This design was run with modified .lib files in place of the original ASAP7 PDK's. Gate delays, capacitances and power were changed (see the excerpt below), so these are not the results of the original ASAP7. The PDK's .lef, .gds and wire RC files are unchanged.

`src/rtl/instr_fetch.sv`:
```
// rtl/instr_fetch.sv - IF-stage fetch unit with a single-outstanding imem request
//
// Owns the PC and fetches one instruction at a time over a req/ready + rvalid
// handshake. The fetched word and its incremented PC are presented as registered
// values to the IF/ID pipeline register. When there is no valid instruction, an
// all-zero word (NOP) is presented instead.
//
// Ports
//   clk               in   1    clock, rising edge
//   reset             in   1    asynchronous, active-low reset
//   stall             in   1    hold the presented instruction (IF/ID stall)
//   redirect          in   1    load redirect_pc, kill presented and in-flight fetch
//   redirect_pc       in   LEN  redirect target
//   imem_req          out  1    request valid (only in REQ)
//   imem_addr         out  LEN  request address, zero when imem_req is low
//   imem_ready        in   1    memory accepts the request this cycle
//   imem_rvalid       in   1    response valid
//   imem_rdata        in   LEN  response instruction word
//   next_inced_pc     out  LEN  fetched PC + PC_INC, zero when not fetch_valid
//   next_instruction  out  LEN  fetched word, zero (NOP) when not fetch_valid
//   fetch_valid       out  1    next_instruction holds a real instruction
module instr_fetch #(
    parameter int unsigned      LEN      = 32,
    parameter logic [LEN-1:0]   RESET_PC = '0,
    parameter logic [LEN-1:0]   PC_INC   = LEN'(4)
) (
    input  logic           clk,
    input  logic           reset,
    input  logic           stall,
    input  logic           redirect,
    input  logic [LEN-1:0] redirect_pc,
    output logic           imem_req,
    output logic [LEN-1:0] imem_addr,
    input  logic           imem_ready,
    input  logic           imem_rvalid,
    input  logic [LEN-1:0] imem_rdata,
    output logic [LEN-1:0] next_inced_pc,
    output logic [LEN-1:0] next_instruction,
    output logic           fetch_valid
);

    typedef enum logic [2:0] {
        S_IDLE = 3'd0,
        S_REQ  = 3'd1,
        S_WAIT = 3'd2,
        S_HAVE = 3'd3,
        S_DROP = 3'd4
    } state_t;

    state_t         state, state_d;
    logic [LEN-1:0] pc, pc_d;
    logic [LEN-1:0] inced_d;
    logic [LEN-1:0] instr_d;
    logic           valid_d;
    logic [LEN-1:0] pc_inc;
    logic           resp_pending;

    // Wraps modulo 2^LEN by construction of the width.
    assign pc_inc = pc + PC_INC;

    // A redirect must not let a response that is still on its way be mistaken
    // for the redirect target's instruction. This is true when a request has
    // been accepted (or is being accepted now) and its data has not arrived by
    // the redirect edge.
    assign resp_pending = ((state == S_WAIT) && !imem_rvalid) ||
                          ((state == S_REQ)  &&  imem_ready)  ||
                          ((state == S_DROP) && !imem_rvalid);

    assign imem_req  = (state == S_REQ);
    assign imem_addr = imem_req ? pc : '0;

    always_ff @(posedge clk or negedge reset) begin
        if (!reset) begin
            state            <= S_IDLE;
            pc               <= RESET_PC;
            next_inced_pc    <= '0;
            next_instruction <= '0;
            fetch_valid      <= 1'b0;
        end else begin
            state            <= state_d;
            pc               <= pc_d;
            next_inced_pc    <= inced_d;
            next_instruction <= instr_d;
            fetch_valid      <= valid_d;
        end
    end

    always_comb begin
        state_d = state;
        pc_d    = pc;
        inced_d = next_inced_pc;
        instr_d = next_instruction;
        valid_d = fetch_valid;

        if (state == S_IDLE) begin
            // Redirects are ignored here; the first request always leaves
            // one cycle after reset release.
            state_d = S_REQ;
        end else if (redirect) begin
            // Takes precedence over stall and over a coincident response.
            pc_d    = redirect_pc;
            valid_d = 1'b0;
            inced_d = '0;
            instr_d = '0;
            state_d = resp_pending ? S_DROP : S_REQ;
        end else begin
            case (state)
                S_REQ: begin
                    if (imem_ready) begin
                        state_d = S_WAIT;
                    end
                end
                S_WAIT: begin
                    // Captured regardless of stall: nothing is presented yet.
                    if (imem_rvalid) begin
                        instr_d = imem_rdata;
                        inced_d = pc_inc;
                        valid_d = 1'b1;
                        pc_d    = pc_inc;
                        state_d = S_HAVE;
                    end
                end
                S_HAVE: begin
                    // Without stall, IF/ID takes the instruction at this edge.
                    if (!stall) begin
                        valid_d = 1'b0;
                        inced_d = '0;
                        instr_d = '0;
                        state_d = S_REQ;
                    end
                end
                S_DROP: begin
                    if (imem_rvalid) begin
                        state_d = S_REQ;
                    end
                end
                default: begin
                    state_d = S_IDLE;
                end
            endcase
        end
    end

endmodule

```
`config.mk`:
```
export PLATFORM = asap7
export DESIGN_NAME = instr_fetch
export DESIGN_NICKNAME = d
export VERILOG_FILES = /design/src/rtl/instr_fetch.sv
export SDC_FILE = /design/constraint.sdc
export NUM_CORES = 1
export LEC_CHECK = 0
export BUFFER_PORTS_ARGS = -buffer_cell BUFx3_ASAP7_75t_R
export CAP_MARGIN = 0
export CORE_MARGIN = 3
export CORE_UTILIZATION = 32
export CORNER = TC
export CTS_BUF_LIST = BUFx2_ASAP7_75t_R BUFx4_ASAP7_75t_R BUFx8_ASAP7_75t_R
export DETAILED_ROUTE_END_ITERATION = 7
export PLACE_DENSITY_LB_ADDON = 0.2
export SYNTH_ARGS = -nofsm -noshare
export SYNTH_HDL_FRONTEND = slang
export SYNTH_SLANG_ARGS = --single-unit
export TC_NLDM_LIB_FILES = /design/modified/asap7sc7p5t_AO_RVT_TT_nldm_211120.lib /design/modified/asap7sc7p5t_INVBUF_RVT_TT_nldm_220122.lib /design/modified/asap7sc7p5t_OA_RVT_TT_nldm_211120.lib /design/modified/asap7sc7p5t_SIMPLE_RVT_TT_nldm_211120.lib /design/modified/asap7sc7p5t_SEQ_RVT_TT_nldm_220123.lib
```
`constraint.sdc`:
```
# times in ps, capacitances in fF
create_clock -name clk -period 896 [get_ports clk]
set_input_delay 89.6 -clock clk [delete_from_list [all_inputs] [get_ports clk]]
set_output_delay 89.6 -clock clk [all_outputs]
set_load 2 [all_outputs]
```
`asap7_excerpts/config.mk`:
```
# From asap7/config.mk (excerpt)
# The design's config.mk overrides what is set with ?=.
export DONT_USE_CELLS          = *x1p*_ASAP7* *xp*_ASAP7*
export DONT_USE_CELLS          += SDF* ICG*
export IO_PLACER_H             ?= M4
export IO_PLACER_V             ?= M5
export PLACE_DENSITY ?= 0.60
export MIN_ROUTING_LAYER       ?= M2
export MIN_CLK_ROUTING_LAYER   ?= M4
export MAX_ROUTING_LAYER       ?= M7
```
`asap7_excerpts/tech.lef`:
```
# From asap7/lef/asap7_tech_1x_201209.lef (excerpt)
LAYER M2
  TYPE ROUTING ;
  DIRECTION HORIZONTAL ;
  WIDTH 0.018 ;
  PITCH 0.045 0.036 ;
END M2
LAYER M3
  TYPE ROUTING ;
  DIRECTION VERTICAL ;
  PITCH 0.036 ;
  WIDTH 0.018 ;
END M3
LAYER M4
  TYPE ROUTING ;
  DIRECTION HORIZONTAL ;
  PITCH 0.048 ;
  WIDTH 0.024 ;
END M4
LAYER M5
  TYPE ROUTING ;
  DIRECTION VERTICAL ;
  PITCH 0.048 ;
  WIDTH 0.024 ;
END M5
LAYER M6
  TYPE ROUTING ;
  DIRECTION HORIZONTAL ;
  PITCH 0.064 ;
  WIDTH 0.032 ;
END M6
LAYER M7
  TYPE ROUTING ;
  DIRECTION VERTICAL ;
  PITCH 0.064 ;
  WIDTH 0.032 ;
  TYPE ROUTING ;
  DIRECTION VERTICAL ;
END M7
# From asap7/lef/asap7sc7p5t_28_R_1x_220121a.lef (excerpt)
SITE asap7sc7p5t
  CLASS CORE ;
  SIZE 0.054 BY 0.270 ;
END asap7sc7p5t
```
`asap7_excerpts/setRC.tcl`:
```
# From asap7/setRC.tcl (excerpt)
# kohm/um and fF/um, for estimates until the routed wires are extracted.
set_layer_rc -layer M2 -resistance 4.62311E-02 -capacitance 1.84542E-01
set_layer_rc -layer M3 -resistance 3.63251E-02 -capacitance 1.53955E-01
set_layer_rc -layer M4 -resistance 2.03083E-02 -capacitance 1.89434E-01
set_layer_rc -layer M5 -resistance 1.93005E-02 -capacitance 1.71593E-01
set_layer_rc -layer M6 -resistance 1.18619E-02 -capacitance 1.76146E-01
set_layer_rc -layer M7 -resistance 1.25311E-02 -capacitance 1.47030E-01
set_wire_rc -signal -resistance 3.23151E-02 -capacitance 1.73323E-01
set_wire_rc -clock -resistance 5.13971E-02 -capacitance 1.44549E-01
```
`asap7_excerpts/modified/cells.lib`:
```
/* modified .lib: these are not the original PDK's values */
/* Excerpt of the modified library that the flow read. Cells: for some kinds of gate, the type with
   the most instances after synthesis (run 1). It also covers part of the worst setup path after
   synthesis (run 1). Delay tables are given for some arcs of that path, cut to the rows and columns
   near its slews and loads. Where several tables fit an arc's edges, the slowest sets its delay;
   tables that set no delay on this path are left out. Further tables are examples, with their first
   few index points only. All files have the units and conditions of the first. Other cells,
   attributes and tables are omitted. */
/* /design/modified/asap7sc7p5t_AO_RVT_TT_nldm_211120.lib (modified) */
library (asap7sc7p5t_AO_RVT_TT_nldm_211120) {
  delay_model : table_lookup;
  capacitive_load_unit (1,ff);
  leakage_power_unit : "1pW";
  time_unit : "1ps";
  voltage_unit : "1V";
  input_threshold_pct_fall : 50;
  input_threshold_pct_rise : 50;
  nom_voltage : 0.7;
  output_threshold_pct_fall : 50;
  output_threshold_pct_rise : 50;
  slew_lower_threshold_pct_fall : 10;
  slew_lower_threshold_pct_rise : 10;
  slew_upper_threshold_pct_fall : 90;
  slew_upper_threshold_pct_rise : 90;
  lu_table_template (delay_template_7x7_x1) {
    variable_1 : input_net_transition;
    variable_2 : total_output_net_capacitance;
  }
  power_lut_template (power_template_7x7_x1) {
    variable_1 : input_transition_time;
    variable_2 : total_output_net_capacitance;
  }
  cell (AO32x1_ASAP7_75t_R) {
    area : 0.11664;
    leakage_power () {
      value : 95.1584;
    }
    pin (Y) {
      direction : output;
      function : "(A1 * A2 * A3) + (B1 * B2)";
      timing () {
        related_pin : "A1";
        timing_sense : positive_unate;
        timing_type : combinational;
        cell_rise (delay_template_7x7_x1) {
          index_1 ("5, 10");
          index_2 ("0.72, 1.44");
          values ( \
            "29.2767, 34.1323", \
            "30.9877, 35.9143" \
          );
        }
      }
      internal_power () {
        related_pin : "B2";
        when : "(!A1 * !A2 * !A3 * B1)";
        rise_power (power_template_7x7_x1) {
          index_1 ("5, 10");
          index_2 ("0.72, 1.44, 2.88");
          values ( \
            "0.0739678, 0.0766505, 0.0794146", \
            "0.0721505, 0.0748022, 0.0776362" \
          );
        }
      }
    }
    pin (A1) {
      direction : input;
      capacitance : 0.366751;
      rise_capacitance : 0.363913;
      fall_capacitance : 0.366751;
    }
    pin (A2) {
      direction : input;
      capacitance : 0.304317;
      rise_capacitance : 0.304317;
      fall_capacitance : 0.301623;
    }
    pin (A3) {
      direction : input;
      capacitance : 0.339689;
      rise_capacitance : 0.339689;
      fall_capacitance : 0.336567;
    }
    pin (B1) {
      direction : input;
      capacitance : 0.323427;
      rise_capacitance : 0.323427;
      fall_capacitance : 0.323417;
    }
    pin (B2) {
      direction : input;
      capacitance : 0.292827;
      rise_capacitance : 0.292827;
      fall_capacitance : 0.288696;
    }
  }
}
/* /design/modified/asap7sc7p5t_INVBUF_RVT_TT_nldm_220122.lib (modified) */
library (asap7sc7p5t_INVBUF_RVT_TT_nldm_211120) {
  lu_table_template (delay_template_7x7_x1) {
    variable_1 : input_net_transition;
    variable_2 : total_output_net_capacitance;
  }
  power_lut_template (power_template_7x7_x1) {
    variable_1 : input_transition_time;
    variable_2 : total_output_net_capacitance;
  }
  cell (BUFx2_ASAP7_75t_R) {
    area : 0.0729;
    leakage_power () {
      value : 152.797;
    }
    pin (Y) {
      direction : output;
      function : "A";
      internal_power () {
        related_pin : "A";
        rise_power (power_template_7x7_x1) {
          index_1 ("5, 10");
          index_2 ("1.44, 2.88, 5.76");
          values ( \
            "0.132083, 0.138399, 0.144103", \
            "0.129312, 0.135104, 0.141564" \
          );
        }
      }
    }
    pin (A) {
      direction : input;
      capacitance : 0.496879;
      rise_capacitance : 0.496879;
      fall_capacitance : 0.496834;
    }
  }
  cell (BUFx6f_ASAP7_75t_R) {
    area : 0.1458;
    pin (Y) {
      direction : output;
      function : "A";
      timing () {
        related_pin : "A";
        timing_sense : positive_unate;
        timing_type : combinational;
        cell_fall (delay_template_7x7_x1) {
          index_1 ("10, 20, 40, 80");
          index_2 ("2.88, 5.76, 11.52");
          values ( \
            "21.9304, 24.7209, 29.3925", \
            "26.3629, 29.1138, 33.7859", \
            "33.8194, 36.7069, 41.5412", \
            "44.1173, 47.2605, 52.2966" \
          );
        }
      }
    }
    pin (A) {
      direction : input;
      capacitance : 1.11867;
      rise_capacitance : 1.11757;
      fall_capacitance : 1.11867;
    }
  }
  cell (INVx1_ASAP7_75t_R) {
    area : 0.04374;
    leakage_power () {
      value : 35.8112;
    }
    pin (Y) {
      direction : output;
      function : "!A";
      timing () {
        related_pin : "A";
        timing_sense : negative_unate;
        timing_type : combinational;
        cell_rise (delay_template_7x7_x1) {
          index_1 ("5, 10");
          index_2 ("0.72, 1.44, 2.88");
          values ( \
            "12.3638, 17.6158, 27.8801", \
            "15.5719, 20.7925, 30.9901" \
          );
        }
      }
    }
    pin (A) {
      direction : input;
      capacitance : 0.409152;
      rise_capacitance : 0.409152;
      fall_capacitance : 0.408967;
    }
  }
}
/* /design/modified/asap7sc7p5t_OA_RVT_TT_nldm_211120.lib (modified) */
library (asap7sc7p5t_OA_RVT_TT_nldm_211120) {
  lu_table_template (delay_template_7x7_x1) {
    variable_1 : input_net_transition;
    variable_2 : total_output_net_capacitance;
  }
  cell (OA211x2_ASAP7_75t_R) {
    area : 0.11664;
    pin (Y) {
      direction : output;
      function : "(A1 * B * C) + (A2 * B * C)";
      timing () {
        related_pin : "B";
        timing_sense : positive_unate;
        timing_type : combinational;
        when : "(A1 * A2 * C)";
        cell_fall (delay_template_7x7_x1) {
          index_1 ("5, 10, 20");
          index_2 ("1.44, 2.88");
          values ( \
            "65.6183, 73.1153", \
            "68.8822, 76.442", \
            "75.0539, 82.5773" \
          );
        }
      }
    }
    pin (A1) {
      direction : input;
      capacitance : 0.322141;
      rise_capacitance : 0.318861;
      fall_capacitance : 0.322141;
    }
    pin (A2) {
      direction : input;
      capacitance : 0.341159;
      rise_capacitance : 0.34099;
      fall_capacitance : 0.341159;
    }
    pin (B) {
      direction : input;
      capacitance : 0.259916;
      rise_capacitance : 0.259916;
      fall_capacitance : 0.255782;
    }
    pin (C) {
      direction : input;
      capacitance : 0.26694;
      rise_capacitance : 0.26694;
      fall_capacitance : 0.261265;
    }
  }
  cell (OAI22x1_ASAP7_75t_R) {
    area : 0.1458;
    leakage_power () {
      value : 144.274;
    }
    pin (Y) {
      direction : output;
      function : "(!A1 * !A2) + (!B1 * !B2)";
    }
    pin (A1) {
      direction : input;
      capacitance : 0.706378;
      rise_capacitance : 0.695785;
      fall_capacitance : 0.706378;
    }
    pin (A2) {
      direction : input;
      capacitance : 0.797412;
      rise_capacitance : 0.797412;
      fall_capacitance : 0.796151;
    }
    pin (B1) {
      direction : input;
      capacitance : 0.645974;
      rise_capacitance : 0.644866;
      fall_capacitance : 0.645974;
    }
    pin (B2) {
      direction : input;
      capacitance : 0.740381;
      rise_capacitance : 0.740381;
      fall_capacitance : 0.730158;
    }
  }
}
/* /design/modified/asap7sc7p5t_SIMPLE_RVT_TT_nldm_211120.lib (modified) */
library (asap7sc7p5t_SIMPLE_RVT_TT_nldm_211120) {
  lu_table_template (delay_template_7x7_x1) {
    variable_1 : input_net_transition;
    variable_2 : total_output_net_capacitance;
  }
  cell (AND3x1_ASAP7_75t_R) {
    area : 0.08748;
    leakage_power () {
      value : 108.821;
    }
    pin (Y) {
      direction : output;
      function : "(A * B * C)";
      timing () {
        related_pin : "A";
        timing_sense : positive_unate;
        timing_type : combinational;
        cell_rise (delay_template_7x7_x1) {
          index_1 ("5, 10, 20");
          index_2 ("0.72, 1.44");
          values ( \
            "37.4545, 43.9224", \
            "39.6703, 46.2191", \
            "44.5713, 50.9318" \
          );
        }
      }
    }
    pin (A) {
      direction : input;
      capacitance : 0.448214;
      rise_capacitance : 0.447718;
      fall_capacitance : 0.448214;
    }
    pin (B) {
      direction : input;
      capacitance : 0.420291;
      rise_capacitance : 0.420291;
      fall_capacitance : 0.411237;
    }
    pin (C) {
      direction : input;
      capacitance : 0.41974;
      rise_capacitance : 0.41974;
      fall_capacitance : 0.409851;
    }
  }
  cell (NAND2x1_ASAP7_75t_R) {
    area : 0.08748;
    leakage_power () {
      value : 84.849;
    }
    pin (Y) {
      direction : output;
      function : "(!A) + (!B)";
      timing () {
        related_pin : "A";
        timing_sense : negative_unate;
        timing_type : combinational;
        cell_rise (delay_template_7x7_x1) {
          index_1 ("5, 10");
          index_2 ("0.72, 1.44");
          values ( \
            "13.0751, 16.81", \
            "15.2365, 19.094" \
          );
        }
      }
    }
    pin (A) {
      direction : input;
      capacitance : 0.980281;
      rise_capacitance : 0.980281;
      fall_capacitance : 0.944431;
    }
    pin (B) {
      direction : input;
      capacitance : 0.980428;
      rise_capacitance : 0.978955;
      fall_capacitance : 0.980428;
    }
  }
  cell (NOR2x1_ASAP7_75t_R) {
    area : 0.08748;
    leakage_power () {
      value : 59.9058;
    }
    pin (Y) {
      direction : output;
      function : "(!A * !B)";
      timing () {
        related_pin : "A";
        timing_sense : negative_unate;
        timing_type : combinational;
        cell_rise (delay_template_7x7_x1) {
          index_1 ("5, 10, 20");
          index_2 ("0.72, 1.44");
          values ( \
            "16.3332, 21.2707", \
            "18.9793, 23.9558", \
            "23.1806, 28.7182" \
          );
        }
      }
    }
    pin (A) {
      direction : input;
      capacitance : 0.941278;
      rise_capacitance : 0.905918;
      fall_capacitance : 0.941278;
    }
    pin (B) {
      direction : input;
      capacitance : 0.956149;
      rise_capacitance : 0.956149;
      fall_capacitance : 0.953827;
    }
  }
  cell (OR2x2_ASAP7_75t_R) {
    area : 0.08748;
    pin (Y) {
      direction : output;
      function : "(A) + (B)";
      timing () {
        related_pin : "A";
        timing_sense : positive_unate;
        timing_type : combinational;
        cell_fall (delay_template_7x7_x1) {
          index_1 ("20, 40");
          index_2 ("1.44, 2.88, 5.76");
          values ( \
            "37.0864, 41.7452, 49.4787", \
            "43.407, 48.1051, 55.9236" \
          );
        }
      }
    }
    pin (A) {
      direction : input;
      capacitance : 0.344568;
      rise_capacitance : 0.336911;
      fall_capacitance : 0.344568;
    }
    pin (B) {
      direction : input;
      capacitance : 0.35412;
      rise_capacitance : 0.35412;
      fall_capacitance : 0.3533;
    }
  }
  cell (OR3x1_ASAP7_75t_R) {
    area : 0.08748;
    leakage_power () {
      value : 76.0656;
    }
    pin (Y) {
      direction : output;
      function : "(A) + (B) + (C)";
    }
    pin (A) {
      direction : input;
      capacitance : 0.402226;
      rise_capacitance : 0.402226;
      fall_capacitance : 0.4008;
    }
    pin (B) {
      direction : input;
      capacitance : 0.376082;
      rise_capacitance : 0.368385;
      fall_capacitance : 0.376082;
    }
    pin (C) {
      direction : input;
      capacitance : 0.376277;
      rise_capacitance : 0.367862;
      fall_capacitance : 0.376277;
    }
  }
  cell (OR4x1_ASAP7_75t_R) {
    area : 0.10206;
    pin (Y) {
      direction : output;
      function : "(A) + (B) + (C) + (D)";
      timing () {
        related_pin : "D";
        timing_sense : positive_unate;
        timing_type : combinational;
        cell_fall (delay_template_7x7_x1) {
          index_1 ("10, 20");
          index_2 ("0.72, 1.44");
          values ( \
            "51.2511, 56.7702", \
            "53.7866, 59.3342" \
          );
        }
      }
    }
    pin (A) {
      direction : input;
      capacitance : 0.405399;
      rise_capacitance : 0.405399;
      fall_capacitance : 0.402899;
    }
    pin (B) {
      direction : input;
      capacitance : 0.375261;
      rise_capacitance : 0.36793;
      fall_capacitance : 0.375261;
    }
    pin (C) {
      direction : input;
      capacitance : 0.372488;
      rise_capacitance : 0.36518;
      fall_capacitance : 0.372488;
    }
    pin (D) {
      direction : input;
      capacitance : 0.385718;
      rise_capacitance : 0.377259;
      fall_capacitance : 0.385718;
    }
  }
  cell (OR5x1_ASAP7_75t_R) {
    area : 0.11664;
    pin (Y) {
      direction : output;
      function : "(A) + (B) + (C) + (D) + (E)";
      timing () {
        related_pin : "D";
        timing_sense : positive_unate;
        timing_type : combinational;
        cell_fall (delay_template_7x7_x1) {
          index_1 ("10, 20");
          index_2 ("0.72, 1.44");
          values ( \
            "62.3232, 68.5027", \
            "65.0716, 71.2267" \
          );
        }
      }
      timing () {
        related_pin : "E";
        timing_sense : positive_unate;
        timing_type : combinational;
        cell_fall (delay_template_7x7_x1) {
          index_1 ("20, 40");
          index_2 ("0.72, 1.44");
          values ( \
            "65.8441, 71.9996", \
            "70.2377, 76.4119" \
          );
        }
      }
    }
    pin (A) {
      direction : input;
      capacitance : 0.351329;
      rise_capacitance : 0.351329;
      fall_capacitance : 0.350402;
    }
    pin (B) {
      direction : input;
      capacitance : 0.319374;
      rise_capacitance : 0.311546;
      fall_capacitance : 0.319374;
    }
    pin (C) {
      direction : input;
      capacitance : 0.318244;
      rise_capacitance : 0.310192;
      fall_capacitance : 0.318244;
    }
    pin (D) {
      direction : input;
      capacitance : 0.318672;
      rise_capacitance : 0.310788;
      fall_capacitance : 0.318672;
    }
    pin (E) {
      direction : input;
      capacitance : 0.344042;
      rise_capacitance : 0.335586;
      fall_capacitance : 0.344042;
    }
  }
  cell (TIEHIx1_ASAP7_75t_R) {
    area : 0.04374;
    leakage_power () {
      value : 0.534868;
    }
    pin (H) {
      direction : output;
      function : "1";
    }
  }
  cell (XNOR2x2_ASAP7_75t_R) {
    area : 0.16038;
    leakage_power () {
      value : 137.191;
    }
    pin (Y) {
      direction : output;
      function : "(A * B) + (!A * !B)";
      timing () {
        related_pin : "A";
        timing_sense : positive_unate;
        timing_type : combinational;
        when : "B";
        cell_rise (delay_template_7x7_x1) {
          index_1 ("5, 10");
          index_2 ("1.44, 2.88, 5.76");
          values ( \
            "34.1865, 39.956, 49.8639", \
            "35.989, 41.7577, 51.6676" \
          );
        }
      }
    }
    pin (A) {
      direction : input;
      capacitance : 0.855936;
      rise_capacitance : 0.852186;
      fall_capacitance : 0.855936;
    }
    pin (B) {
      direction : input;
      capacitance : 0.827506;
      rise_capacitance : 0.827506;
      fall_capacitance : 0.735478;
    }
  }
}
/* /design/modified/asap7sc7p5t_SEQ_RVT_TT_nldm_220123.lib (modified) */
library (asap7sc7p5t_SEQ_RVT_TT_nldm_220123) {
  lu_table_template (delay_template_7x7) {
    variable_1 : input_net_transition;
    variable_2 : total_output_net_capacitance;
  }
  power_lut_template (passive_power_template_7x1) {
    variable_1 : input_transition_time;
  }
  cell (DFFASRHQNx1_ASAP7_75t_R) {
    area : 0.37908;
    leakage_power () {
      value : 366.465;
    }
    pin (QN) {
      direction : output;
      function : "IQN";
      timing () {
        related_pin : "CLK";
        timing_sense : non_unate;
        timing_type : rising_edge;
        cell_fall (delay_template_7x7) {
          index_1 ("5, 10");
          index_2 ("0.72, 1.44");
          values ( \
            "59.6406, 66.2716", \
            "61.5917, 68.238" \
          );
        }
      }
    }
    pin (CLK) {
      direction : input;
      capacitance : 0.305513;
      rise_capacitance : 0.305513;
      fall_capacitance : 0.304323;
      internal_power () {
        when : "(!D * !RESETN * !SETN * !QN)";
        rise_power (passive_power_template_7x1) {
          index_1 ("5, 10");
          values ( \
            "0.178899, 0.176952" \
          );
        }
      }
    }
    pin (D) {
      direction : input;
      capacitance : 0.370708;
      rise_capacitance : 0.370708;
      fall_capacitance : 0.368778;
    }
    pin (RESETN) {
      direction : input;
      capacitance : 0.488261;
      rise_capacitance : 0.488261;
      fall_capacitance : 0.486634;
    }
    pin (SETN) {
      direction : input;
      capacitance : 0.712437;
      rise_capacitance : 0.710978;
      fall_capacitance : 0.712437;
    }
    ff (IQN,IQNN) {
      clear : "!SETN";
      clocked_on : "CLK";
      next_state : "!D";
      preset : "!RESETN";
    }
  }
}
```
# results with the modified .lib
* The excerpt's cells in the synthesized netlist (run 1)
** Instances and area
- BUFx2 :: count 123, area 8.967 um2
- DFFASRHQNx1 :: count 100, area 37.908 um2
- INVx1 :: count 95, area 4.155 um2
- AO32x1 :: count 57, area 6.648 um2
- NOR2x1 :: count 39, area 3.412 um2
- OR3x1 :: count 23, area 2.012 um2
- NAND2x1 :: count 19, area 1.662 um2
- AND3x1 :: count 16, area 1.400 um2
- OR4x1 :: count 13, area 1.327 um2
- OR2x2 :: count 13, area 1.137 um2
- OAI22x1 :: count 10, area 1.458 um2
- XNOR2x2 :: count 7, area 1.123 um2
- OA211x2 :: count 7, area 0.816 um2
- OR5x1 :: count 6, area 0.700 um2
- BUFx6f :: count 3, area 0.437 um2
- TIEHIx1 :: count 1, area 0.044 um2
- types not in the excerpt (17) :: count 104, area 11.562 um2
- all cells :: count 636, area 84.768 um2

* Worst setup path after synthesis (run 1), arc by arc
No wires, ideal clock.
** Start of the path
- Path type :: reg-to-reg
- Clock arrival at the launching flip-flop :: 0.0 ps
** Arcs
- DFFASRHQNx1 :: arc CLK -> QN, edge in and out rise -> fall, slew at the input 0.0 ps, fanout 1, load capacitance 1.12 fF, cell delay 61.4 ps
- BUFx6f :: arc A -> Y, edge in and out fall -> fall, slew at the input 28.3 ps, fanout 7, load capacitance 5.30 fF, cell delay 31.8 ps
- OR4x1 :: arc D -> Y, edge in and out fall -> fall, slew at the input 14.0 ps, fanout 1, load capacitance 0.59 fF, cell delay 51.2 ps
- BUFx3 :: arc A -> Y, edge in and out fall -> fall, slew at the input 18.7 ps, fanout 8, load capacitance 3.74 fF, cell delay 30.9 ps
- OR5x1 :: arc D -> Y, edge in and out fall -> fall, slew at the input 16.4 ps, fanout 2, load capacitance 0.66 fF, cell delay 63.6 ps
- OR5x1 :: arc E -> Y, edge in and out fall -> fall, slew at the input 21.9 ps, fanout 1, load capacitance 1.12 fF, cell delay 69.7 ps
- BUFx6f :: arc A -> Y, edge in and out fall -> fall, slew at the input 26.3 ps, fanout 8, load capacitance 4.53 fF, cell delay 30.3 ps
- OA211x2 :: arc B -> Y, edge in and out fall -> fall, slew at the input 12.8 ps, fanout 2, load capacitance 0.76 fF, cell delay 67.0 ps
- OR2x2 :: arc A -> Y, edge in and out fall -> fall, slew at the input 24.8 ps, fanout 1, load capacitance 1.12 fF, cell delay 37.6 ps
- BUFx6f :: arc A -> Y, edge in and out fall -> fall, slew at the input 14.0 ps, fanout 1, load capacitance 0.37 fF, cell delay 21.3 ps
** At the end point
- Data arrival time :: 464.7 ps
- Data required time :: 887.2 ps
- Setup slack :: 422.4 ps

# results with the modified .lib
==> flow_results.org, run 1 <==
** Drt
- In the routed layout, each cell is associated on average with a via count of 7.03.
- After detailed routing, the M3 layer carries 1.13 mm of wire.
- Routed via count :: 6,429
- The detail route stage leaves a number of antenna-violating nets equal to 0.
- Number of design rule violations left after detail routing :: 0
- Dividing the detail-routed wire length by the instance count gives 2.74 um.
- First drt pass iteration count :: 4
- After detailed routing, the M4 layer carries 258 um of wire.
- After detailed routing, the total wire length is 2.51 mm.
- The detailed router finished its first iteration with 202 violations.
- Routed length on M2 :: 892 um

** Timing
- Across the routed clock network, the largest skew measured is 5.56 ps.
- Max-slew violations :: 0
- The number of failing hold endpoints at the final stage was 0.
- Unrepaired setup endpoints after global routing :: false
- Setup violations remaining at the end of the flow were counted as 0.
- Minimum clock period :: 562 ps
- Final TNS setup :: 0 ps
- Slew HR :: 28.5%
- Worst slew pin tran :: 229 ps
- Final Cycle Share :: 62.7%
- Maximum clock frequency :: 1.78 GHz

** Synth
- Of the synthesized area, sequential elements account for 44.7%.
- Distinct cells, synth :: 33
- Number of warnings printed during yosys synthesis :: 1
- After technology mapping, the gate count stands at 636.
- Share of synthesized cell area in and, or, nand and nor gates :: 16.8%
- The cell area that synthesis handed to floorplanning was 84.8 um^2.
- Adder and majority gate portion of the synthesized area :: 0%
- By area, the combinational part of the netlist is dominated by compound AO/OA/AOI/OAI gates.
- Among all flip-flop cells after synthesis, the most frequent one is DFFASRHQNx1.
- After synthesis, the share of flip-flops with an asynchronous set or reset is 100%.
- Dividing the synthesized area by the synthesized cell count gives 0.133 um^2.
- After Yosys synthesis, XOR and XNOR cells account for 1.51% of the synthesized area.
- Flip-flop and latch count after synthesis :: 100
- Summing the areas of all compound-gate instances in the mapped netlist gives 20.4% of the synthesized area.

** Clocking
- The clock passes through at most 2 buffers.
- Once the clock tree was built, the resizer swapped 0 gates to a different size.
- Clock root cell :: BUFx4
- Clock latency reported for the late side of the worst-skew pair :: 81 ps
- CTS tree :: done
- Depth of the CTS H-tree :: 3
- Clock tree synthesis inserted a total of 9 buffers.
- Clock slew at the register clock pins of the worst setup and hold paths :: 31 ps
- Clock tree synthesis found a total of 100 sinks.

** Worst hold path
- Worst hold path class :: input pin to asynchronous set/reset pin

** Floorplan
- In this run the horizontal extent of the chip is 22.3 um.
- Die footprint :: 496 um^2
- After floorplanning, the core was divided into 59 placement rows.
- In this run the count of I/O pins placed on the die edge is 168.
- Placeable core region :: 258 um^2
- Chip Height :: 22.3 um
- Starting utilization of the core area :: 32.8%

** Flow run
- Max Cap Viol :: 0

** Worst setup path
- Arrival time of the worst setup path :: 637 ps
- Walking the worst path, the cells encountered are NAND3x1 -> OA21x2 -> NAND2x1 -> AO21x1 -> OA211x2.
- Delay of the slowest cell on the worst path :: 144 ps
- Category of the most critical setup path :: flip-flop to flip-flop
- Along the worst path, the maximum fanout reaches 29.
- Worst EP required :: 971 ps
- Master of the slowest instance on the critical path :: OA21x2
- Setup crit end kind :: flip-flop
- STA classifies the critical path startpoint as a flip-flop.

** Power
- Max VDD drop :: 1.53 mV
- Standby leakage power :: 68.7 nW
- Dividing total power by cell area gives a power density of 5070 nW/um^2.

** Final layout
- Share of final-layout standard cells stronger than drive strength 1 :: 29.8%
- Layout overhead on the synthesized area :: 17.5%
- The count of cells in the finished layout, fillers not included, comes to 914.
- After the last flow step, the layout net total stands at 861.
- N_diodes :: 0

** Outcome
- The run finished with clean final reports.

** Placed design
- Once placement completed, the tool counted placed cells totaling 897.
- Once detailed placement completed, the half-perimeter wirelength came to 1.85 mm.
- Count of buffers inserted at the top-level ports :: 167
- Final weighted congestion of routability-driven global placement :: 0.524

** Global route
- The total overflow left after global routing is 0.
- Global Route Usage Sum :: 5.88%
- Via count of the first global-routing pass :: 5,605
- The first global-routing pass estimated 3.61 mm of wire.
- Maximum number of pins on one net before global-route repair :: 76
## repair_timing
item | in CTS | in global routing
setup buffers | 0 | 0
endpoints found under the setup margin | 0 | 0
hold buffers | 0 | 1
hold endpoints to repair | 0 | 3
## path summary, 6_finish.rpt
path | startpoint | endpoint | slack, ps | depth (start not counted)
setup / recovery | state[2] | pc[12] | 334 | 5
hold / removal | reset | next_inced_pc[17] | 25 | 2
setup reg to reg | state[2] | pc[12] | 334 | 5
hold reg to reg | next_inced_pc[8] | next_inced_pc[8] | 69 | 1
max in group asynchronous | reset | next_instruction[6] | 718 | 3
min in group clk | redirect_pc[1] | pc[1] | 30 | 2
## routing by layer
metal,vias up,share of wire (%),track usage [%]
M1,2302,-,-
M2,3634,36,11.8
M3,374,45,10.8
M4,119,10,2.87
M5,0,9.0,3.53
M6,0,0,0
M7,-,0,0
## worst max-delay path: cells and delay by family, from the launching register on
family	cells	cell delay, ps
flip-flops	1	99
AND/OR/NAND/NOR	2	187
AO/OA/AOI/OAI	3	263
## state kept, by name (all words and copies together), names as in the netlist
| name | flops |
|---|---|
| fetch_valid | 1 |
| next_inced_pc | 32 |
| next_instruction | 32 |
| pc | 32 |
| state | 3 |
## cells in the final DEF (no fill, tap or decap), types with 2 or more instances in the layout
cell and count:
AND2x2 8, AND3x1 16, AND4x1 3, AO21x1 33, AO221x1 3, AO22x1 9, AO32x1 57, AOI21x1 7
AOI22x1 4, BUFx3 174, BUFx4 9, DFFASRHQNx1 100, INVx1 97, INVx3 2, INVx4 2, NAND2x1 19
NAND3x1 3, NOR2x1 39, NOR3x1 6, OA211x2 7, OA21x2 9, OAI21x1 9, OAI22x1 10, OR2x2 13
OR3x1 23, OR4x1 13, OR5x1 6, TIEHIx1 100, XNOR2x2 7
## cells by family (layout without fill, tap and decap cells)
kind of cell	count (synthesis)	count (layout)
flops	100	100
buf+inv	226	287
xor+xnor	8	8
other cells	1	100
simple gates	150	150
compound gates	151	151
## synthesized netlist by cell type, types with 4 or more instances
library cell / instances / share of area, %
OR3x1: 23 / 2.4
BUFx3: 5 / 0.52
OA211x2: 7 / 0.96
AND3x1: 16 / 1.7
NOR2x1: 39 / 4.0
AO21x1: 33 / 3.4
NOR3x1: 6 / 1.1
OA21x2: 9 / 1.1
AOI21x1: 7 / 0.96
BUFx2: 123 / 11
OR4x1: 13 / 1.6
OR2x2: 13 / 1.3
INVx1: 95 / 4.9
OR5x1: 6 / 0.83
AND2x2: 8 / 0.83
OAI22x1: 10 / 1.7
AO32x1: 57 / 7.8
NAND2x1: 19 / 2.0
AO22x1: 9 / 1.4
DFFASRHQNx1: 100 / 45
AOI22x1: 4 / 0.69
XNOR2x2: 7 / 1.3
OAI21x1: 9 / 1.2
## layout make-up
| class | instances | area [um^2] |
|---|---|---|
| Clock buffer | 10 | 1.09 |
| Clock inverter | 6 | 0.379 |
| Fill cell | 1345 | 158 |
| Inverter | 95 | 4.18 |
| Multi-Input combinational cell | 309 | 32.8 |
| Sequential cell | 100 | 37.9 |
| Tap cell | 118 | 3.44 |
| Tie cell | 100 | 4.37 |
| Timing Repair Buffer | 176 | 15.4 |
## stage by stage
stage	util (%)	setup WS, ps	power (W)	hold WS [ps]	instance area (um^2)
floorplan	-	422	0.000389	65.5	89.1
global placement	38.0	311	0.000462	69.8	98.1
detailed placement	38.0	307	0.000462	70.1	98.1
CTS	38.6	334	0.000516	2.03	99.6
global route	38.6	311	0.000538	20.7	99.6
finish	38.6	334	0.000505	24.6	99.6
## power by group
part	switching (W)	internal [W]
clock	0.0000347	0.0000179
combinational	0.000154	0.000120
sequential	0.0000482	0.000130
total	0.000237	0.000268
(Power assumes the default switching activity.)
==> run 2, diff against run 1 <==
--- a/config.mk
+++ b/config.mk
@@ -5,6 +5,7 @@
 export SDC_FILE = /design/constraint.sdc
 export NUM_CORES = 1
 export LEC_CHECK = 0
+export ABC_AREA = 1
 export BUFFER_PORTS_ARGS = -buffer_cell BUFx3_ASAP7_75t_R
 export CAP_MARGIN = 0
 export CORE_MARGIN = 3
==> constraint.sdc (replaced) <==
# times in ps, capacitances in fF
create_clock -name clk -period 590 [get_ports clk]
set_input_delay 59 -clock clk [delete_from_list [all_inputs] [get_ports clk]]
set_output_delay 59 -clock clk [all_outputs]
set_load 2 [all_outputs]
# results with the modified .lib
==> flow_results.org, run 2 <==
** Timing
- Worst-case hold slack :: 11.1 ps (-13.6 ps)
- Max-slew violations :: 0 (unchanged)
- Setup repair after global routing left no endpoint under its margin.
- Static timing analysis puts the maximum clock frequency at 1.86 GHz.
- Clock skew :: 6.01 ps (+0.453 ps)
- Worst slew pin tran :: 239 ps (+9.92 ps)
- Final Hold Vio Count :: 0 (unchanged)
- The setup TNS after final layout was 0 ps (unchanged).
- The worst relative slew slack is 25.4% (-3.1 points).
- Final worst setup slack :: 51.5 ps (-282 ps)
- Setup violations, final :: 0 (unchanged)
- Final Cycle Share :: 91.3%
- The worst path needs 538 ps of the cycle, external delays included.

** Outcome
- Result of the run :: finished clean

** Worst setup path
- The critical path goes through NAND2x2 -> NOR2x1 -> BUFx3 -> AND2x2 -> BUFx3.
- Crit path top cell by count :: BUFx3
- Worst EP required :: 531 ps (-440 ps)
- Master of the slowest instance on the critical path :: DFFASRHQNx1
- Category of the most critical setup path :: flip-flop to output port
- The worst setup path is launched from a flip-flop.
- The longest individual stage delay on the worst path is 99 ps (-45 ps).
- Highest fanout seen on the critical path :: 21 (-28%)
- The worst setup path is captured at an output port.
- Arrival time of the worst setup path :: 479 ps (-158 ps)

** Placed design
- The worst slack at placement came to 101 ps (-206 ps).
- Post-DP HPWL :: 2.13 mm (+15%)
- The number of cells after detailed placement is 1,048 (+17%).
- Final weighted congestion of routability-driven global placement :: 0.545 (+3.9%)
- The quantity of I/O buffers inserted on ports came to 167 (unchanged).

** Power
- Max VDD drop :: 1.85 mV (+21%)
- The switching power share of the total came to 51.8% (+4.9 points).
- The power density normalized to cell area came to 6900 nW/um^2 (+36%).
- Clock network fraction of total power :: 10.9% (+0.5 points)
- The internal power summed over all cells is 0.000391 W (+46%).
- Seq pwr share :: 26.7% (-8.7 points)
- Proportion of power drawn by combinational gates :: 62.4% (+8.2 points)
- The leakage dissipation was 85.6 nW (+25%).
- The net switching power was 0.000421 W (+78%).

** Final layout
- N_diodes :: 0 (unchanged)
- Relative to the synthesized area, the layout overhead comes to 23.1%.
- Fillcell total :: 1,579 (+17%)
- The count of placed standard cells in the final layout, fillers left out is 1,111 (+22%).
- The final core area utilization is 40.2% (+1.6 points).
- The largest registers in the layout are next_inced_pc x32, next_instruction x32, pc x32.
- Leaving out fill and tap cells, the most frequent cell in the layout is BUFx3.
- The library cells used most frequently in the layout, excluding fill and tap cells, are BUFx3, INVx1, DFFASRHQNx1, TIEHIx1, NAND2x1.
- Nets :: 1,050 (+22%)
- The share of layout cells above drive strength 1 is 33.0% (+3.2 points).

** Global route
- Global-route wire length before repair :: 3.95 mm (+9.5%)
- Global Route Usage Sum :: 5.93% (+0.052 points)
- The pin count of the biggest net entering global routing is 76 (unchanged).
- Via count of the first global-routing pass :: 6,292 (+12%)
- Overflow left after global routing :: 0 (unchanged)

** Floorplan
- Total number of placement rows :: 63 (+6.8%)
- The area of the core region is 293 um^2 (+14%).
- The y dimension of the die came to 23.3 um (+4.6%).
- Starting utilization of the core area :: 32.7% (-0.19 points)
- The area of the die is 543 um^2 (+9.3%).
- The I/O pin count is 168 (unchanged).
- The die outline width is 23.3 um (+4.6%).

** Synth
- The count of state elements after synthesis is 100 (unchanged).
- Part of the Yosys area used for sequential elements :: 39.6% (-5.1 points)
- Share of the synthesized netlist area taken by xor and xnor gates :: 2.18% (+0.67 points)
- Most numerous cell types in the synthesized netlist :: INVx1, DFFASRHQNx1, NAND2x1
- The largest total area in the synthesized netlist belongs to DFFASRHQNx1.
- Primary flip-flop cell chosen by synthesis mapping :: DFFASRHQNx1
- Distinct cells, synth :: 33 (unchanged)
- The fraction of synthesis flops using an asynchronous set or reset pin was 100% (unchanged).
- Compound-gate portion of the synthesized area :: 20.5% (+0.091 points)
- The per-instance average area after synthesis came to 0.131 um^2 (-1.9%).
- Most area-consuming cells after synthesis :: DFFASRHQNx1, NAND2x1, AO22x1, BUFx2, INVx1
- Most frequent cell after synthesis :: INVx1
- The share of Yosys cell area claimed by the top area cell type came to 39.6% (-5.1 points).
- The post-synthesis cell count was 732 (+15%).
- Cell area after synthesis :: 95.7 um^2 (+13%)
- Number of warnings printed during yosys synthesis :: 1 (unchanged)
- The area share of and/or/nand/nor cells after synthesis came to 23.3% (+6.5 points).
- The area share of fa/ha/maj cells after synthesis came to 0% (unchanged).
- Combinational family with the most area after synthesis :: simple AND/OR/NAND/NOR gates

** Drt
- The detailed-route via count came to 6,830 (+6.2%).
- The total wire length came to 2.68 mm (+6.9%).
- The total iterations of the first detailed-routing run is 4 (unchanged).
- The ratio of routed vias to standard cells came to 6.15 (-13%).
- The detail-routed net length per standard cell was 2.41 um (-12%).
- The post-detailed-route DRC marker count is 0 (unchanged).
- The residual antenna-violating net count after detailed routing is 0 (unchanged).
- Number of DRC markers in iteration 0 :: 91 (-55%)

** Clocking
- Number of sinks on the clock net :: 100 (unchanged)
- The clock input transition at the sequential cells of the worst setup and hold paths is 34 ps (+3 ps).
- Depth of the CTS H-tree :: 3 (unchanged)
- Maximum buffer depth of the clock tree :: 2 (unchanged)
- CTS placed an instance of BUFx4 at the clock tree root.
- TritonCTS built the clock tree.
- The latest clock arrival within the worst-skew pair is 84 ps (+3 ps).
- Number of buffers added by the clock tree synthesis step :: 9 (unchanged)

** Worst hold path
- Worst hold path class :: input pin to flip-flop

** Flow run
- The max capacitance violation total is 0 (unchanged).
[run 2: area by class of cell]
cell class / instances / area [um^2] / share of cell area [%]
Clock buffer: 9 / 0.919 / 0.780
Clock inverter: 7 / 1.02 / 0.867
Inverter: 142 / 6.66 / 5.66
Multi-Input combinational cell: 402 / 44.0 / 37.4
Sequential cell: 100 / 37.9 / 32.2
Tap cell: 126 / 3.67 / 3.12
Tie cell: 100 / 4.37 / 3.71
Timing Repair Buffer: 225 / 19.2 / 16.3
[run 2: routing by layer]
layer	wire (um)	track usage, %	vias to the layer above
M1	-	-	2639
M2	1100	13.3	3801
M3	1170	10.9	298
M4	284	3.15	92
M5	121	1.71	0
M6	0	0	0
M7	0	0	-
[run 2: logic make-up after synthesis]
kind of cell / after synthesis
buffers and inverters: 229
and+or+nand+nor: 231
other: 1
AOI/OAI and AO/OA: 158
xor gates and xnor gates: 13
DFF: 100
[run 2: final timing paths]
kind / from / end / slack, ps / depth (start not counted)
max: state[1] / imem_addr[14] / 52 / 5
min: imem_ready / state[0] / 11 / 4
max reg2reg: state[1] / pc[19] / 98 / 9
min reg2reg: next_inced_pc[16] / next_inced_pc[16] / 69 / 1
max in group asynchronous: reset / next_instruction[28] / 439 / 3
min in group asynchronous: reset / next_instruction[3] / 16 / 2
[run 2: power by group through the flow]
stage          combinational, W  sequential (W)  clock (W)
6_report               0.000507        0.000217  0.0000886
5_1_grt                0.000547        0.000222  0.0000988
4_1_cts                0.000520        0.000218  0.0000922
3_5_place_dp           0.000514        0.000221          0
3_3_place_gp           0.000513        0.000221          0
2_1_floorplan          0.000392        0.000213          0
[run 2: worst max-delay path: cells and delay by family, from the launching register on]
family | cells | cell delay (ps)
buf+inv | 2 | 104
flops | 1 | 99
simple gates | 3 | 185
[run 2: through the flow]
stage | power (W) | area (um^2)
2_1_floorplan | 0.000605 | 100
3_3_place_gp | 0.000734 | 112
3_5_place_dp | 0.000735 | 112
4_1_cts | 0.000830 | 118
5_1_grt | 0.000868 | 118
6_report | 0.000812 | 118
[run 2: what timing repair did]
item | 4_1_cts | 5_1_grt
gates resized for setup | 0 | 0
hold endpoints to repair | 46 | 4
setup buffers | 0 | 0
hold buffers | 46 | 1
==> run 3, diff against run 2 <==
==> constraint.sdc (replaced) <==
# times in ps, capacitances in fF
create_clock -name clk -period 610 [get_ports clk]
set_input_delay 61 -clock clk [delete_from_list [all_inputs] [get_ports clk]]
set_output_delay 61 -clock clk [all_outputs]
set_load 2 [all_outputs]
# results with the modified .lib
==> flow_results.org, run 3 (same netlist as run 2, synthesis figures left out) <==
** Outcome
- Result of the run :: finished clean

** Floorplan
- The die outline width was 23.3 um (unchanged).
- Die footprint :: 543 um^2 (unchanged)
- The I/O pin count came to 168 (unchanged).
- Total number of placement rows :: 63 (unchanged)
- Placeable core region :: 293 um^2 (unchanged)
- The y dimension of the die came to 23.3 um (unchanged).
- The starting utilization of the core area is 32.7% (unchanged).

** Final layout
- Leading cell types in the layout, fill and taps excluded :: BUFx3, INVx1, DFFASRHQNx1, TIEHIx1, NAND2x1
- The multi-input gate area in the final layout came to 44.0 um^2 (unchanged).
- The share of layout cells above drive strength 1 was 33.2% (+0.20 points).
- The storage element area is 37.9 um^2 (unchanged).
- Registers with the most flip-flops :: next_inced_pc x32, next_instruction x32, pc x32
- Most common cell after layout, fill and taps aside :: BUFx3
- The number of nets at the end of the flow is 1,053 (+0.29%).
- The cell area after layout is 118 um^2 (+0.40%).
- From synthesis to final layout, the design area changed by 23.5%.
- The number of inserted filler cells in the final layout was 1,558 (-1.3%).
- The antenna diode count is 0 (unchanged).
- Final design utilization :: 40.3% (+0.16 points)

** Drt
- The total iterations of the first detailed-routing run was 4 (unchanged).
- Number of design rule violations left after detail routing :: 0 (unchanged)
- Wire length per cell after detailed routing :: 2.43 um (+0.55%)
- Number of DRC markers in iteration 0 :: 136 (+49%)
- The residual antenna-violating net count after detailed routing is 0 (unchanged).
- Vias per cell :: 6.22 (+1.2%)
- Routed Wire Length :: 2.70 mm (+0.82%)
- Routed via count :: 6,934 (+1.5%)

** Worst setup path
- The arrival time of data at the critical path endpoint came to 576 ps (+97 ps).
- Delay of the slowest cell on the worst path :: 111 ps (+11 ps)
- The worst setup path is captured at a flip-flop.
- R2R Path End :: pc[15]
- Among all stages on the critical path, the largest delay is contributed by AND2x4.
- Worst reg2reg path depth :: 8 (-1)
- CP cell instances :: INVx3 -> NOR2x2 -> NAND2x2 -> OR3x2 -> AND2x4 -> BUFx3 -> AOI21x1 -> AOI22x1
- STA classifies the critical path startpoint as a flip-flop.
- In this run the critical register-to-register path is launched from state[2].
- Register-to-register path setup slack :: 95 ps (-3 ps)
- The critical path is of the flip-flop to flip-flop type.
- Worst EP required :: 671 ps (+140 ps)
- Highest fanout seen on the critical path :: 38 (+81%)

** Timing
- The number of failing hold endpoints at the final stage was 0 (unchanged).
- Max-slew violations :: 0 (unchanged)
- Final TNS setup :: 0 ps (unchanged)
- Unrepaired setup endpoints after global routing :: false
- The worst path uses 84.5% of the clock period.
- After layout, the minimum clock period comes to 515 ps.
- Maximum clock frequency :: 1.94 GHz
- Worst slew pin tran :: 220 ps (-18.7 ps)
- Setup violations, final :: 0 (unchanged)
- Final worst setup slack :: 94.6 ps (+43.0 ps)
- Clock skew :: 6.88 ps (+0.863 ps)
- The worst relative slew slack was 31.3% (+5.8 points).

** Worst hold path
- Worst hold path class :: input pin to flip-flop
- Hold path startpoint :: imem_ready
- The path with the worst hold slack has its endpoint at state[0].
- Number of cells traversed by the worst hold path :: 4 (unchanged)

** Global route
- The number of global-route vias before repair is 6,258 (-0.54%).
- The total global-route track usage is 5.97% (+0.047 points).
- Global-route wire length before repair :: 3.96 mm (+0.30%)
- Maximum number of pins on one net before global-route repair :: 67 (-12%)
- The final global-route overflow total is 0 (unchanged).

** Power
- Standby leakage power :: 85.6 nW (about the same)
- The largest voltage drop on the vdd net came to 1.58 mV (-15%).
- The power density normalized to cell area is 6660 nW/um^2 (-3.5%).

** Flow run
- Max Cap Viol :: 0 (unchanged)

** Clocking
- TritonCTS built the clock tree.
- The clock sink count is 100 (unchanged).
- Post-CTS sizing :: 0 (unchanged)
- Number of buffers added by the clock tree synthesis step :: 9 (unchanged)
- Clock tree synthesis selected as its root buffer the cell BUFx4.
- Maximum buffer depth of the clock tree :: 2 (unchanged)
- Depth of the CTS H-tree :: 3 (unchanged)
- The clock input transition at the sequential cells of the worst setup and hold paths was 33 ps (-2 ps).
- The latest clock arrival within the worst-skew pair was 85 ps (about the same).

** Placed design
- The last weighted congestion value of the routability-driven placer was 0.543 (-0.31%).
- Setup slack after placement :: 102 ps (+1.45 ps)
- Count of buffers inserted at the top-level ports :: 167 (unchanged)
- Standard cell area after detailed placement :: 112 um^2 (about the same)
- The total half-perimeter wirelength after legalization and detailed placement was 2.12 mm (-0.34%).
run 3: cell count changes in the layout (fill, tap and decap cells not counted), moves of 2 or more:
cell / change
BUFx3: +4
BUFx6f: -3
BUFx2: +2
CKINVDCx5p33: +2
INVx4: -2
INVx8: -2
run 3: per-layer routing:
metal | track usage, % | vias to the layer above | wire length [um]
M6 | 0 | 0 | 0
M7 | 0 | - | 0
M3 | 11.1 | 334 | 1180
M1 | - | 2645 | -
M4 | 3.13 | 94 | 297
M2 | 13.4 | 3861 | 1110
M5 | 1.60 | 0 | 115
run 3: worst max-delay path: cells and delay by family (launching register included):
kind	cells	cell delay, ps
AO/OA/AOI/OAI	2	46
buffers and inverters	2	100
flip-flops	1	94
AND/OR/NAND/NOR	4	235
run 3: worst max path at each step:
stage               endpoint  slack, ps  startpoint  cells after the start
detailed placement    pc[13]        102    state[2]                      8
global route          pc[15]         75    state[2]                      8
global placement      pc[11]        111    state[1]                      9
floorplan             pc[22]        190    state[1]                     11
CTS                   pc[15]         96    state[2]                      8
finish                pc[15]         95    state[2]                      8
run 3: layout make-up:
type / count / share of cell area [%]
sequential: 100 / 32.1
multi-input combinational: 402 / 37.2
timing repair buffer: 228 / 16.3
tap: 126 / 3.11
clock inverter: 6 / 1.06
tie: 100 / 3.70
clock buffer: 10 / 0.925
inverter: 142 / 5.64
run 3: timing repair:
action	in CTS	in global routing
hold buffers	49	0
hold endpoints to repair	80	0
setup buffers	0	0
run 3: stage by stage:
step	total power, W	hold WS (ps)	cells
final	0.000787	15.5	1114
after global placement	0.000710	72.7	1049
after CTS	0.000804	11.8	1114
after global routing	0.000840	10.2	1114
after floorplan	0.000585	36.9	831
after detailed placement	0.000710	72.9	1049
run 3: where the power goes:
| group | leakage, nW | internal, W | switching, W |
|---|---|---|---|
| registers | 19.7 | 0.000157 | 0.0000525 |
| clock network | 2.02 | 0.0000286 | 0.0000584 |
| logic | 63.9 | 0.000195 | 0.000295 |
| total | 85.6 | 0.000381 | 0.000406 |
